File: config.mk
export PLATFORM = ihp-sg13g2
export DESIGN_NAME = uart_tx_link
export DESIGN_NICKNAME = d
export VERILOG_FILES = /design/src/rtl/uart_tx_link.sv
export SDC_FILE = /design/constraint.sdc
export NUM_CORES = 1
export LEC_CHECK = 0
export BUFFER_PORTS_ARGS = -buffer_cell sg13g2_buf_2
export CAP_MARGIN = 25
export CORE_MARGIN = 20
export CORE_UTILIZATION = 35
export DETAILED_ROUTE_END_ITERATION = 10
export PLACE_DENSITY = 0.61
export SYNTH_ARGS = -nofsm -noshare
export SYNTH_HDL_FRONTEND = slang
export SYNTH_SLANG_ARGS = --single-unit
File: constraint.sdc
create_clock -name clock -period 2.2 [get_ports clock]
set_input_delay 0.55 -clock clock [delete_from_list [all_inputs] [get_ports clock]]
set_output_delay 0.55 -clock clock [all_outputs]
set_load 0.05 [all_outputs]
File: src/rtl/uart_tx_link.sv
// Sending end of the command-line character link: requests characters from the cmdline
// block, buffers them in a small FIFO and serializes them as 8N1 UART frames.
module uart_tx_link #(
  parameter int unsigned CLK_DIV       = 104,
  parameter int unsigned FIFO_AW       = 2,
  parameter int unsigned STROBE_CYCLES = 512,
  parameter int unsigned WAIT_TIMEOUT  = 4096
) (
  input  logic       clock,
  input  logic       reset,
  input  logic [7:0] tx_data,
  input  logic       tx_avail,
  output logic       tx_strobe,
  output logic       uart_txd,
  output logic       busy,
  output logic       overflow
);

  localparam int unsigned Depth   = 2 ** FIFO_AW;
  localparam int unsigned TxCntW  = $clog2(CLK_DIV);
  localparam int unsigned ReqMax  = (STROBE_CYCLES > WAIT_TIMEOUT) ? STROBE_CYCLES : WAIT_TIMEOUT;
  localparam int unsigned ReqCntW = $clog2(ReqMax);

  typedef enum logic [1:0] {RIdle, RStrobe, RWait, RGap} req_state_e;
  typedef enum logic [1:0] {TIdle, TStart, TData, TStop} tx_state_e;

  logic               avail_q;
  logic [7:0]         mem_q [Depth];
  logic [7:0]         mem_d [Depth];
  logic [FIFO_AW-1:0] wr_ptr_q, wr_ptr_d, rd_ptr_q, rd_ptr_d;
  logic [FIFO_AW:0]   count_q, count_d;
  logic               overflow_q, overflow_d;

  req_state_e         req_state_q, req_state_d;
  logic [ReqCntW-1:0] req_cnt_q, req_cnt_d;
  logic               got_q, got_d;
  logic               strobe_q, strobe_d;

  tx_state_e          tx_state_q, tx_state_d;
  logic [TxCntW-1:0]  tx_cnt_q, tx_cnt_d;
  logic [2:0]         bit_idx_q, bit_idx_d;
  logic [7:0]         shift_q, shift_d;
  logic               txd_q, txd_d;
  logic               busy_q, busy_d;

  logic avail_rise, full, empty, wr_en, pop;

  assign avail_rise = tx_avail & ~avail_q;
  assign full       = (count_q == (FIFO_AW + 1)'(Depth));
  assign empty      = (count_q == '0);
  assign wr_en      = avail_rise & ~full;

  always_comb begin
    mem_d      = mem_q;
    wr_ptr_d   = wr_ptr_q;
    rd_ptr_d   = rd_ptr_q;
    count_d    = count_q;
    overflow_d = overflow_q | (avail_rise & full);
    if (wr_en) begin
      mem_d[wr_ptr_q] = tx_data;
      wr_ptr_d        = wr_ptr_q + 1'b1;
    end
    if (pop) begin
      rd_ptr_d = rd_ptr_q + 1'b1;
    end
    case ({wr_en, pop})
      2'b10:   count_d = count_q + 1'b1;
      2'b01:   count_d = count_q - 1'b1;
      default: count_d = count_q;
    endcase
  end

  // A response seen while the strobe is high is remembered so the strobe keeps its full
  // width, then the FSM skips the wait phase and goes straight to the gap.
  always_comb begin
    req_state_d = req_state_q;
    req_cnt_d   = req_cnt_q;
    got_d       = got_q;
    unique case (req_state_q)
      RIdle: begin
        if (!full) begin
          req_state_d = RStrobe;
          req_cnt_d   = ReqCntW'(STROBE_CYCLES - 1);
          got_d       = 1'b0;
        end
      end
      RStrobe: begin
        if (avail_rise) got_d = 1'b1;
        if (req_cnt_q == '0) begin
          if (got_q || avail_rise) begin
            req_state_d = RGap;
            req_cnt_d   = ReqCntW'(STROBE_CYCLES - 1);
          end else begin
            req_state_d = RWait;
            req_cnt_d   = ReqCntW'(WAIT_TIMEOUT - 1);
          end
        end else begin
          req_cnt_d = req_cnt_q - 1'b1;
        end
      end
      RWait: begin
        if (avail_rise || req_cnt_q == '0) begin
          req_state_d = RGap;
          req_cnt_d   = ReqCntW'(STROBE_CYCLES - 1);
        end else begin
          req_cnt_d = req_cnt_q - 1'b1;
        end
      end
      RGap: begin
        if (req_cnt_q == '0) begin
          req_state_d = RIdle;
        end else begin
          req_cnt_d = req_cnt_q - 1'b1;
        end
      end
      default: req_state_d = RIdle;
    endcase
    strobe_d = (req_state_d == RStrobe);
  end

  always_comb begin
    tx_state_d = tx_state_q;
    tx_cnt_d   = tx_cnt_q;
    bit_idx_d  = bit_idx_q;
    shift_d    = shift_q;
    pop        = 1'b0;
    unique case (tx_state_q)
      TIdle: begin
        if (!empty) begin
          pop        = 1'b1;
          shift_d    = mem_q[rd_ptr_q];
          tx_state_d = TStart;
          tx_cnt_d   = TxCntW'(CLK_DIV - 1);
        end
      end
      TStart: begin
        if (tx_cnt_q == '0) begin
          tx_state_d = TData;
          bit_idx_d  = 3'd0;
          tx_cnt_d   = TxCntW'(CLK_DIV - 1);
        end else begin
          tx_cnt_d = tx_cnt_q - 1'b1;
        end
      end
      TData: begin
        if (tx_cnt_q == '0) begin
          tx_cnt_d = TxCntW'(CLK_DIV - 1);
          if (bit_idx_q == 3'd7) begin
            tx_state_d = TStop;
          end else begin
            bit_idx_d = bit_idx_q + 1'b1;
          end
        end else begin
          tx_cnt_d = tx_cnt_q - 1'b1;
        end
      end
      TStop: begin
        if (tx_cnt_q == '0) begin
          tx_state_d = TIdle;
        end else begin
          tx_cnt_d = tx_cnt_q - 1'b1;
        end
      end
      default: tx_state_d = TIdle;
    endcase
    // Line level is derived from the next state so txd comes straight from a flop.
    unique case (tx_state_d)
      TStart:  txd_d = 1'b0;
      TData:   txd_d = shift_d[bit_idx_d];
      default: txd_d = 1'b1;
    endcase
    busy_d = (count_d != '0) | (tx_state_d != TIdle);
  end

  always_ff @(posedge clock) begin
    if (!reset) begin
      avail_q     <= 1'b0;
      mem_q       <= '{default: '0};
      wr_ptr_q    <= '0;
      rd_ptr_q    <= '0;
      count_q     <= '0;
      overflow_q  <= 1'b0;
      req_state_q <= RIdle;
      req_cnt_q   <= '0;
      got_q       <= 1'b0;
      strobe_q    <= 1'b0;
      tx_state_q  <= TIdle;
      tx_cnt_q    <= '0;
      bit_idx_q   <= '0;
      shift_q     <= '0;
      txd_q       <= 1'b1;
      busy_q      <= 1'b0;
    end else begin
      avail_q     <= tx_avail;
      mem_q       <= mem_d;
      wr_ptr_q    <= wr_ptr_d;
      rd_ptr_q    <= rd_ptr_d;
      count_q     <= count_d;
      overflow_q  <= overflow_d;
      req_state_q <= req_state_d;
      req_cnt_q   <= req_cnt_d;
      got_q       <= got_d;
      strobe_q    <= strobe_d;
      tx_state_q  <= tx_state_d;
      tx_cnt_q    <= tx_cnt_d;
      bit_idx_q   <= bit_idx_d;
      shift_q     <= shift_d;
      txd_q       <= txd_d;
      busy_q      <= busy_d;
    end
  end

  assign tx_strobe = strobe_q;
  assign uart_txd  = txd_q;
  assign busy      = busy_q;
  assign overflow  = overflow_q;

endmodule

; ---- After elaboration in Yosys (flattened, before gate mapping)
; Index checks and enable logic that the tools add are counted.
[totals]
ff_bits = 79
input_bits = 11
elab_cells = 115
[op_classes]
addsub = 7
magnitude_cmp = 4
eq_ne = 18
muxes = 43
bitwise = 9
n_reduce_logical = 15
[op_table]
columns = op, count
row1 = two-way mux 12 bit, 5
row2 = one-hot mux 12 bit (4 select lines), 1
row3 = two-way mux 8 bit, 5
row4 = bitwise mux 32 bit, 1
row5 = two-way mux 7 bit, 3
row6 = one-hot mux 7 bit (3 select lines), 1
row7 = two-way mux 2 bit, 9
row8 = binary-select mux 8 bit (select 2 bit), 1
row9 = demux 8 bit (select 2 bit), 1
row10 = one-hot mux 2 bit (4 select lines), 2
row11 = "equality test 2 bit, second input constant", 6
row12 = logical NOT 12 bit, 1
row13 = one-hot mux 3 bit (2 select lines), 2
row14 = "subtractor 12 x 1 -> 12 bit, second input constant", 1
row15 = "equality test 2 x 1 -> 1 bit, second input constant", 5
row16 = "!= test 2 bit, second input constant", 5
row17 = two-way mux 3 bit, 3
row18 = logical NOT 7 bit, 1
row19 = "subtractor 7 x 1 -> 7 bit, second input constant", 1
row20 = "adder 3 x 1 -> 3 bit, second input constant", 2
row21 = "equality test 3 bit, second input constant", 2
row22 = "greater-or-equal comparator 3 bit, second input constant", 2
row23 = two-way mux 1 bit, 6
row24 = inverter 2 -> 3 bit, 2
row25 = 18 further kinds, 28

; ---- Depth between registers and ports, before layout
; Gate-level depths: netlist of run 1.
[depth]
word_depth = 9
mapped_depth = 10

; ---- Least setup slack after synthesis of run 1
; No wires, ideal clock.
[synth_timing]
path_type = input port to flip-flop
start = input tx_avail
end = register mem_q[30] (netlist bit)
setup_time_ns = 0.126
t_arrival_ns = 1.430
required_time_ns = 2.074
slack_ns = 0.644
cell_stages = 6
path_cell_list = nor2b_1 -> nand2_1 -> nor3_1 -> buf_1 -> nand2b_1 -> a21oi_1
[synth_between]
elab_chain_len = 2
[synth_lines]
columns = item, line_no
row1 = from (decl), 12  ; input logic tx_avail,
row2 = AND 1 bit, 48  ; assign avail_rise = tx_avail & ~avail_q;
row3 = AND 1 bit, 51  ; assign wr_en = avail_rise & ~full;
row4 = to (signal assigned), 195  ; mem_q <= mem_d;
row5 = to (decl), 28  ; logic [7:0] mem_q [Depth];
; Every way passes these cells.
; A chain may end at the register's enable or synchronous reset.

; ---- Worst setup path in the final report of run 1
[layout_timing]
start = register tx_cnt_q[3]
end = register txd_q (netlist: uart_txd)
[layout_between]
elab_chain_len = 6
[layout_lines]
columns = item, line_no
row1 = from (decl), 40  ; logic [TxCntW-1:0] tx_cnt_q, tx_cnt_d;
row2 = from (signal assigned), 205  ; tx_cnt_q <= tx_cnt_d;
row3 = logical NOT 7 bit (*), "137, 146, 158"
row4 = "two-way mux 3 bit, on equally long branches", "146, 137"
row5 = one-hot mux 3 bit (2 select lines), 127  ; unique case (tx_state_q)
row6 = binary-select mux 1 bit (select 3 bit), 169  ; TData: txd_d = shift_d[bit_idx_d];
row7 = two-way mux 1 bit (implied by the code), 169
row8 = one-hot mux 1 bit (2 select lines) (*), 167  ; unique case (tx_state_d)
row9 = to (signal assigned), 208  ; txd_q <= txd_d;
row10 = to (decl), 43  ; logic txd_q, txd_d;
; Every way passes the cells marked *; elsewhere a longest branch is shown, timed or not. The select of a mux whose other input is x is not followed.

==> results.py, run 1 <==
metrics = {
    "grt": {
        "grt.total_usage_pct": 4.66,
        "antenna_found_initial": 0,
        "grt_pass1_vias": 3000,
        "grt-ovfl-total": 0,
        "grt_first_pass_wirelength_um": 18100,
        "grt_max_degree": 17,
    },
    "power": {
        "swShare_pct": 21.1,
        "internal_power_mw": 3.59,
        "seq_power_share_pct": 49.4,
        "combPwrFrac_pct": 16.7,
        "p_per_area_nw_per_um2": 518,
        "peakVddDrop_v": 0.00331,
        "p_switching_uw": 959,
        "clkPwrFrac_pct": 33.9,
        "power_leakage_nw": 772,
    },
    "setup_path": {
        "cpPeakStageDelay_ns": 0.35,
        "criticalPathCategory": "reg2reg",
        "startpoint": "tx_cnt_q[3]",
        "critPathCapture": "uart_txd",
        "crit_path_frequent_cell": "o21ai_1",
        "cp_cell_sequence": "nor4_1, nand3_1, o21ai_1, nand2_1, mux4_1, mux2_1, a21oi_1, o21ai_1",
        "crit_required_ns": 2.36,
        "critPathLaunchType": "flop",
        "r2r-start": "tx_cnt_q[3]",
        "reg2reg_setup_slack_ns": 0.32,
        "cp_max_fo": 6,
        "r2r_end": "uart_txd",
        "cp-end-kind": "flop",
        "reg2reg_depth": 8,
        "cp.arrival_ns": 2.04,
        "critPathSlowestCell": "nand3_1",
    },
    "route": {
        "wire_per_inst_um": 21.9,
        "first_pass_iters": 4,
        "num_vias": 2815,
        "vias_per_cell": 5.57,
        "drc_errors": 0,
        "dr.first_iter.drc_count": 155,
        "drt_wl_total_um": 11100,
        "ant_nets": 0,
    },
    "sta": {
        "skew_ns": 0.00490,
        "relSlewSlack_pct": 86.1,
        "grt_setup_unrepaired": "no",
        "tightest_slew_ns": 0.349,
        "period_minus_slack_ns": 1.88,
        "drv_fanout": 1,
        "setup-violations-final": 0,
        "fin_ws_ns": 0.320,
        "finalCritPeriodShare_pct": 85.5,
        "report.final.hold_viol_count": 0,
        "max_freq_mhz": 532,
        "final.setup.tns_ns": 0,
        "maxSlewViolCount": 0,
    },
    "die": {
        "dieArea_um2": 34300,
        "dieHeight_um": 185,
        "tap_cells": 0,
        "die-width_um": 185,
        "coreArea_um2": 20300,
        "ios": 15,
        "start_util_pct": 36.4,
        "core.rowCount": 37,
    },
    "cells_and_area": {
        "nets": 517,
        "area_growth_syn_to_layout_pct": 19.0,
        "drive_gt1_share_pct": 8.12,
        "diodes": 0,
        "fin_cells": 505,
        "multi_input_area_um2": 3200,
        "seqCellArea_um2": 3870,
        "nFillCells": 1181,
    },
    "clocking": {
        "cts_setup_buffers": 0,
        "clock_sinks": 79,
        "cts_tree": "built",
        "clk_pin_slew_ns": 0.03,
        "clk_latency_ns": 0.29,
        "clockBufferDepth": 2,
        "cts-root-buf": "buf_8",
        "htree_levels": 4,
        "cts_resized": 0,
        "cts_hold_buffers": 0,
        "cts_buffers": 17,
    },
    "logic_synthesis": {
        "synth_cell_types": 35,
        "yosysSeqAreaShare_pct": 52.5,
        "synthTopCellsByArea": "dfrbpq_1 52%, mux2_1 8.1%, and2_1 5.3%",
        "synth.top_cell.area_share_pct": 52.5,
        "yosysWarnings": 1,
        "synthCells": 396,
        "postSynthAreaPerCell_um2": 18.6,
        "synth_seq_cells": 79,
        "synth_area_um2": 7380,
        "synth_top_cell_by_area": "dfrbpq_1",
    },
    "job": {
        "drv_cap": 0,
    },
    "placed_design": {
        "place_hpwl_um": 8160,
        "post-place-ws_ns": 0.376,
        "gp_congestion": 0.464,
        "place.port_buffers": 14,
        "dp_cells": 487,
    },
    "min_path": {
        "hold_start": "overflow",
        "hold_path.class": "reg2reg",
    },
    "run_status": {
        "status": "complete, but fails checks",
        "violations": "fanout limit",
    },
}
## flip-flops by register name, indices dropped and copies added, names as in the netlist
signal and flops:
avail_q 1, bit_idx_q 3, busy 1, count_q 3
got_q 1, mem_q 32, overflow 1, rd_ptr_q 2
req_cnt_q 12, req_state_q 2, shift_q 8, tx_cnt_q 7
tx_state_q 2, tx_strobe 1, uart_txd 1, wr_ptr_q 2
## power by group through the flow
stage	sequential, mW	combinational, mW	clock [mW]
finish	2.25	0.759	1.54
global route	2.26	0.840	1.63
CTS	2.25	0.761	1.58
detailed placement	2.26	0.757	0
global placement	2.26	0.746	0
floorplan	2.23	0.665	0
## worst max-delay path: cells and delay by family (launching register included)
family	cells	cell delay [ns]
mux	2	0.34
simple gates	3	0.83
compound gates	3	0.36
flops	1	0.20
## final cells by class
type / instances / area share [%]
Tie cell: 79 / 6.53
Multi-Input combinational cell: 279 / 36.5
Clock buffer: 17 / 8.54
Timing Repair Buffer: 40 / 3.64
Sequential cell: 79 / 44.1
Clock inverter: 1 / 0.0620
Inverter: 10 / 0.641
## cell usage after synthesis
cell type and count:
nand4_1 2, nand2_2 1, dfrbpq_1 79, a221oi_1 1, tiehi 1, xnor2_1 11, nor2_2 1, buf_4 5
mux2_1 33, nor4_2 2, buf_2 4, a22oi_1 2, or2_1 2, and2_1 43, nand3b_1 1, nor4_1 2
a21oi_2 1, inv_2 1, mux4_1 10, nor3_2 2, a21o_1 1, o21ai_1 23, nor2b_1 6, nor3_1 8
or3_1 2, nand3_1 8, nor2_1 28, and3_1 2, inv_1 9, nand2b_1 13, nand2_1 26, xor2_1 5
buf_1 18, a21oi_1 42, and4_1 1
## metal layers
metal	share of wire, %	vias to the layer above	routed length (µm)	GRT usage, %
Metal5	0	-	0	0
Metal4	0.93	0	103	0
Metal3	43	29	4780	7.61
Metal2	56	1220	6180	11.4
Metal1	-	1566	-	-
## layout by cell type, fill, tap and decap left out, drive strengths merged, types with 4 or more instances in the layout
cell type,Yosys,routed
mux4,10,10
and2,43,43
nand3,8,8
o21ai,23,23
nor3,10,10
xnor2,11,11
nand2b,13,13
a21oi,43,43
buf,27,57
nor2b,6,6
mux2,33,33
nor2,29,29
nand2,27,27
xor2,5,5
tiehi,1,79
inv,10,11
nor4,4,4
dfrbpq,79,79
## worst min-delay path by stage
stage	to	slack, ns	depth (start not counted)
after floorplan	mem_q[24]	0.28	2
after global placement	overflow	0.28	2
after detailed placement	overflow	0.28	2
after CTS	overflow	0.29	2
after global routing	overflow	0.30	2
final	overflow	0.28	2
## metrics by stage
step / utilization, % / cell area (µm²) / total power, mW / hold slack, ns
after CTS: 43.3 / 8780 / 4.58 / 0.290
final: 43.3 / 8780 / 4.55 / 0.284
after detailed placement: 39.6 / 8020 / 3.02 / 0.282
after floorplan: - / 7940 / 2.89 / 0.283
after global placement: 39.6 / 8020 / 3.00 / 0.279
after global routing: 43.3 / 8780 / 4.73 / 0.297
## cells by family (layout without fill, tap and decap cells)
logic type / count (synthesis) / count (layout) / share of synthesized area, %
muxes: 43 / 43 / 13.3
AOI/OAI and AO/OA: 70 / 70 / 8.86
other: 1 / 79 / 0.0984
and+or+nand+nor: 150 / 150 / 18.1
buffers and inverters: 37 / 68 / 4.01
DFF: 79 / 79 / 52.5
xor gates and xnor gates: 16 / 16 / 3.15
Power figures use the tool's default switching activity.
==> run 2: changes to the inputs <==
CTS_BUF_LIST = sg13g2_buf_4 sg13g2_buf_8   (was not set)
==> run 2 against run 1 <==
  * The flow still finishes with violations (fanout limit)
  * Critical path depth unchanged
  * Combinational power up 0.5%
  * Sequential share of layout area up 1.8 points
  * Global-route usage about the same
  * First-iteration DRC count down 18%
  * Maximum frequency down 0.87%
  * Register-to-register slack worse by 0.02 ns
  * Sequential power about the same
  * Utilization down 1.7 points
  * Clock-buffer cell count unchanged
  * Non-clock buffer count unchanged
  * Hold slack about the same
  * Largest cell class unchanged
==> results.py, run 2 (synthesized netlist as in run 1, its figures left out) <==
metrics = {
    "run_status": {
        "status": "complete, but fails checks",
        "violations": "fanout limit",
    },
    "sta": {
        "finalCritPeriodShare_pct": 86.2,
        "final.setup.tns_ns": 0,
        "report.final.hold_viol_count": 0,
        "grt_setup_unrepaired": "no",
        "period_minus_slack_ns": 1.90,
        "relSlewSlack_pct": 85.8,
        "drv_fanout": 1,
        "setup-violations-final": 0,
        "tightest_slew_ns": 0.356,
        "skew_ns": 0.00465,
        "max_freq_mhz": 527,
        "maxSlewViolCount": 0,
        "fin_ws_ns": 0.303,
    },
    "die": {
        "start_util_pct": 36.4,
        "dieArea_um2": 34300,
        "dieHeight_um": 185,
        "ios": 15,
        "tap_cells": 0,
        "die-width_um": 185,
        "core.rowCount": 37,
        "coreArea_um2": 20300,
    },
    "setup_path": {
        "criticalPathCategory": "reg2reg",
        "critPathSlowestCell": "nand3_1",
        "crit_path_frequent_cell": "o21ai_1",
        "path_depth": 8,
        "crit_family": "simple AND/OR/NAND/NOR gates",
        "cp_max_fo": 6,
        "cp-end-kind": "flop",
        "reg2reg_depth": 8,
        "crit_buf_inv": 0,
        "cpPeakStageDelay_ns": 0.36,
        "crit_required_ns": 2.30,
        "cp_cell_sequence": "nor4_1, nand3_1, o21ai_1, nand2_1, mux4_1, mux2_1, a21oi_1, o21ai_1",
        "cp.arrival_ns": 1.99,
        "critPathLaunchType": "flop",
    },
    "grt": {
        "grt.total_usage_pct": 4.69,
        "grt_pass1_vias": 3018,
        "grt-ovfl-total": 0,
        "antenna_found_initial": 0,
        "grt_max_degree": 17,
        "grt_first_pass_wirelength_um": 18100,
    },
    "cells_and_area": {
        "nets": 517,
        "most-common-layout-cells": "79 x dfrbpq_1, 79 x tiehi, 43 x and2_1, 42 x a21oi_1, 33 x mux2_1",
        "seqCellArea_um2": 3870,
        "multi_input_area_um2": 3200,
        "nFillCells": 1213,
        "top_register": "mem_q",
        "diodes": 0,
        "largest_register_ffs": 32,
        "top_regs": "mem_q (32), req_cnt_q (12), shift_q (8)",
        "area_growth_syn_to_layout_pct": 14.3,
        "drive_gt1_share_pct": 8.12,
    },
    "route": {
        "drc_errors": 0,
        "wl_metal3_um": 4850,
        "vias_per_cell": 5.63,
        "routed-wl-metal4_um": 28,
        "first_pass_iters": 4,
        "dr.first_iter.drc_count": 127,
        "metal2Wirelength_um": 6220,
        "drt_wl_total_um": 11100,
        "wire_per_inst_um": 22.0,
        "top_layer": "Metal4",
        "ant_nets": 0,
        "num_vias": 2842,
    },
    "placed_design": {
        "post-place-ws_ns": 0.376,
        "place_hpwl_um": 8160,
        "place.port_buffers": 14,
        "gp_congestion": 0.464,
    },
    "clocking": {
        "clk_pin_slew_ns": 0.03,
        "cts_resized": 0,
        "cts_hold_buffers": 0,
        "cts_tree": "built",
        "clk_latency_ns": 0.23,
        "clockBufferDepth": 2,
        "clock_sinks": 79,
        "cts-root-buf": "buf_8",
        "htree_levels": 4,
        "cts_setup_buffers": 0,
        "cts_buffers": 17,
    },
    "power": {
        "power_mw": 3.94,
        "power_leakage_nw": 782,
        "p_per_area_nw_per_um2": 467,
        "peakVddDrop_v": 0.00498,
    },
    "min_path": {
        "whs_path_depth": 2,
        "hold_path.class": "reg2reg",
    },
    "job": {
        "drv_cap": 0,
    },
}
## run 2: power breakdown
part	internal, mW	switching [mW]	total [mW]
Clock	0.563	0.365	0.929
Sequential	2.15	0.0985	2.25
Combinational	0.353	0.411	0.763
Total	3.06	0.875	3.94
## run 2: routing by layer
metal / GRT usage, % / vias to the layer above
Metal3: 7.80 / 14
Metal4: 0 / 0
Metal5: 0 / -
Metal2: 11.4 / 1264
Metal1: - / 1564
## run 2: cell type report
cell class / count / share of cell area [%]
timing repair buffer: 40 / 3.79
multi-input combinational: 279 / 38.0
clock inverter: 1 / 0.0646
inverter: 10 / 0.667
tie: 79 / 6.80
clock buffer: 17 / 4.76
sequential: 79 / 45.9
## run 2: stage by stage
step	hold slack (ns)	instances	utilization, %	instance area [µm²]
finish	0.284	505	41.6	8430
global route	0.298	505	41.6	8430
CTS	0.291	505	41.6	8430
detailed placement	0.282	487	39.6	8020
global placement	0.279	487	39.6	8020
floorplan	0.283	474	-	7940
## run 2: worst paths after layout
kind                     from  endpoint  slack (ns)
setup reg to reg  tx_cnt_q[3]  uart_txd        0.30
hold / removal       overflow  overflow        0.28
hold reg to reg      overflow  overflow        0.28
setup / recovery  tx_cnt_q[3]  uart_txd        0.30
## run 2: tightest hold or removal path, cell delays in order, from the launching register on
cell and delay, ns:
dfrbpq_1 0.18, a21oi_1 0.05, nor2_1 0.03
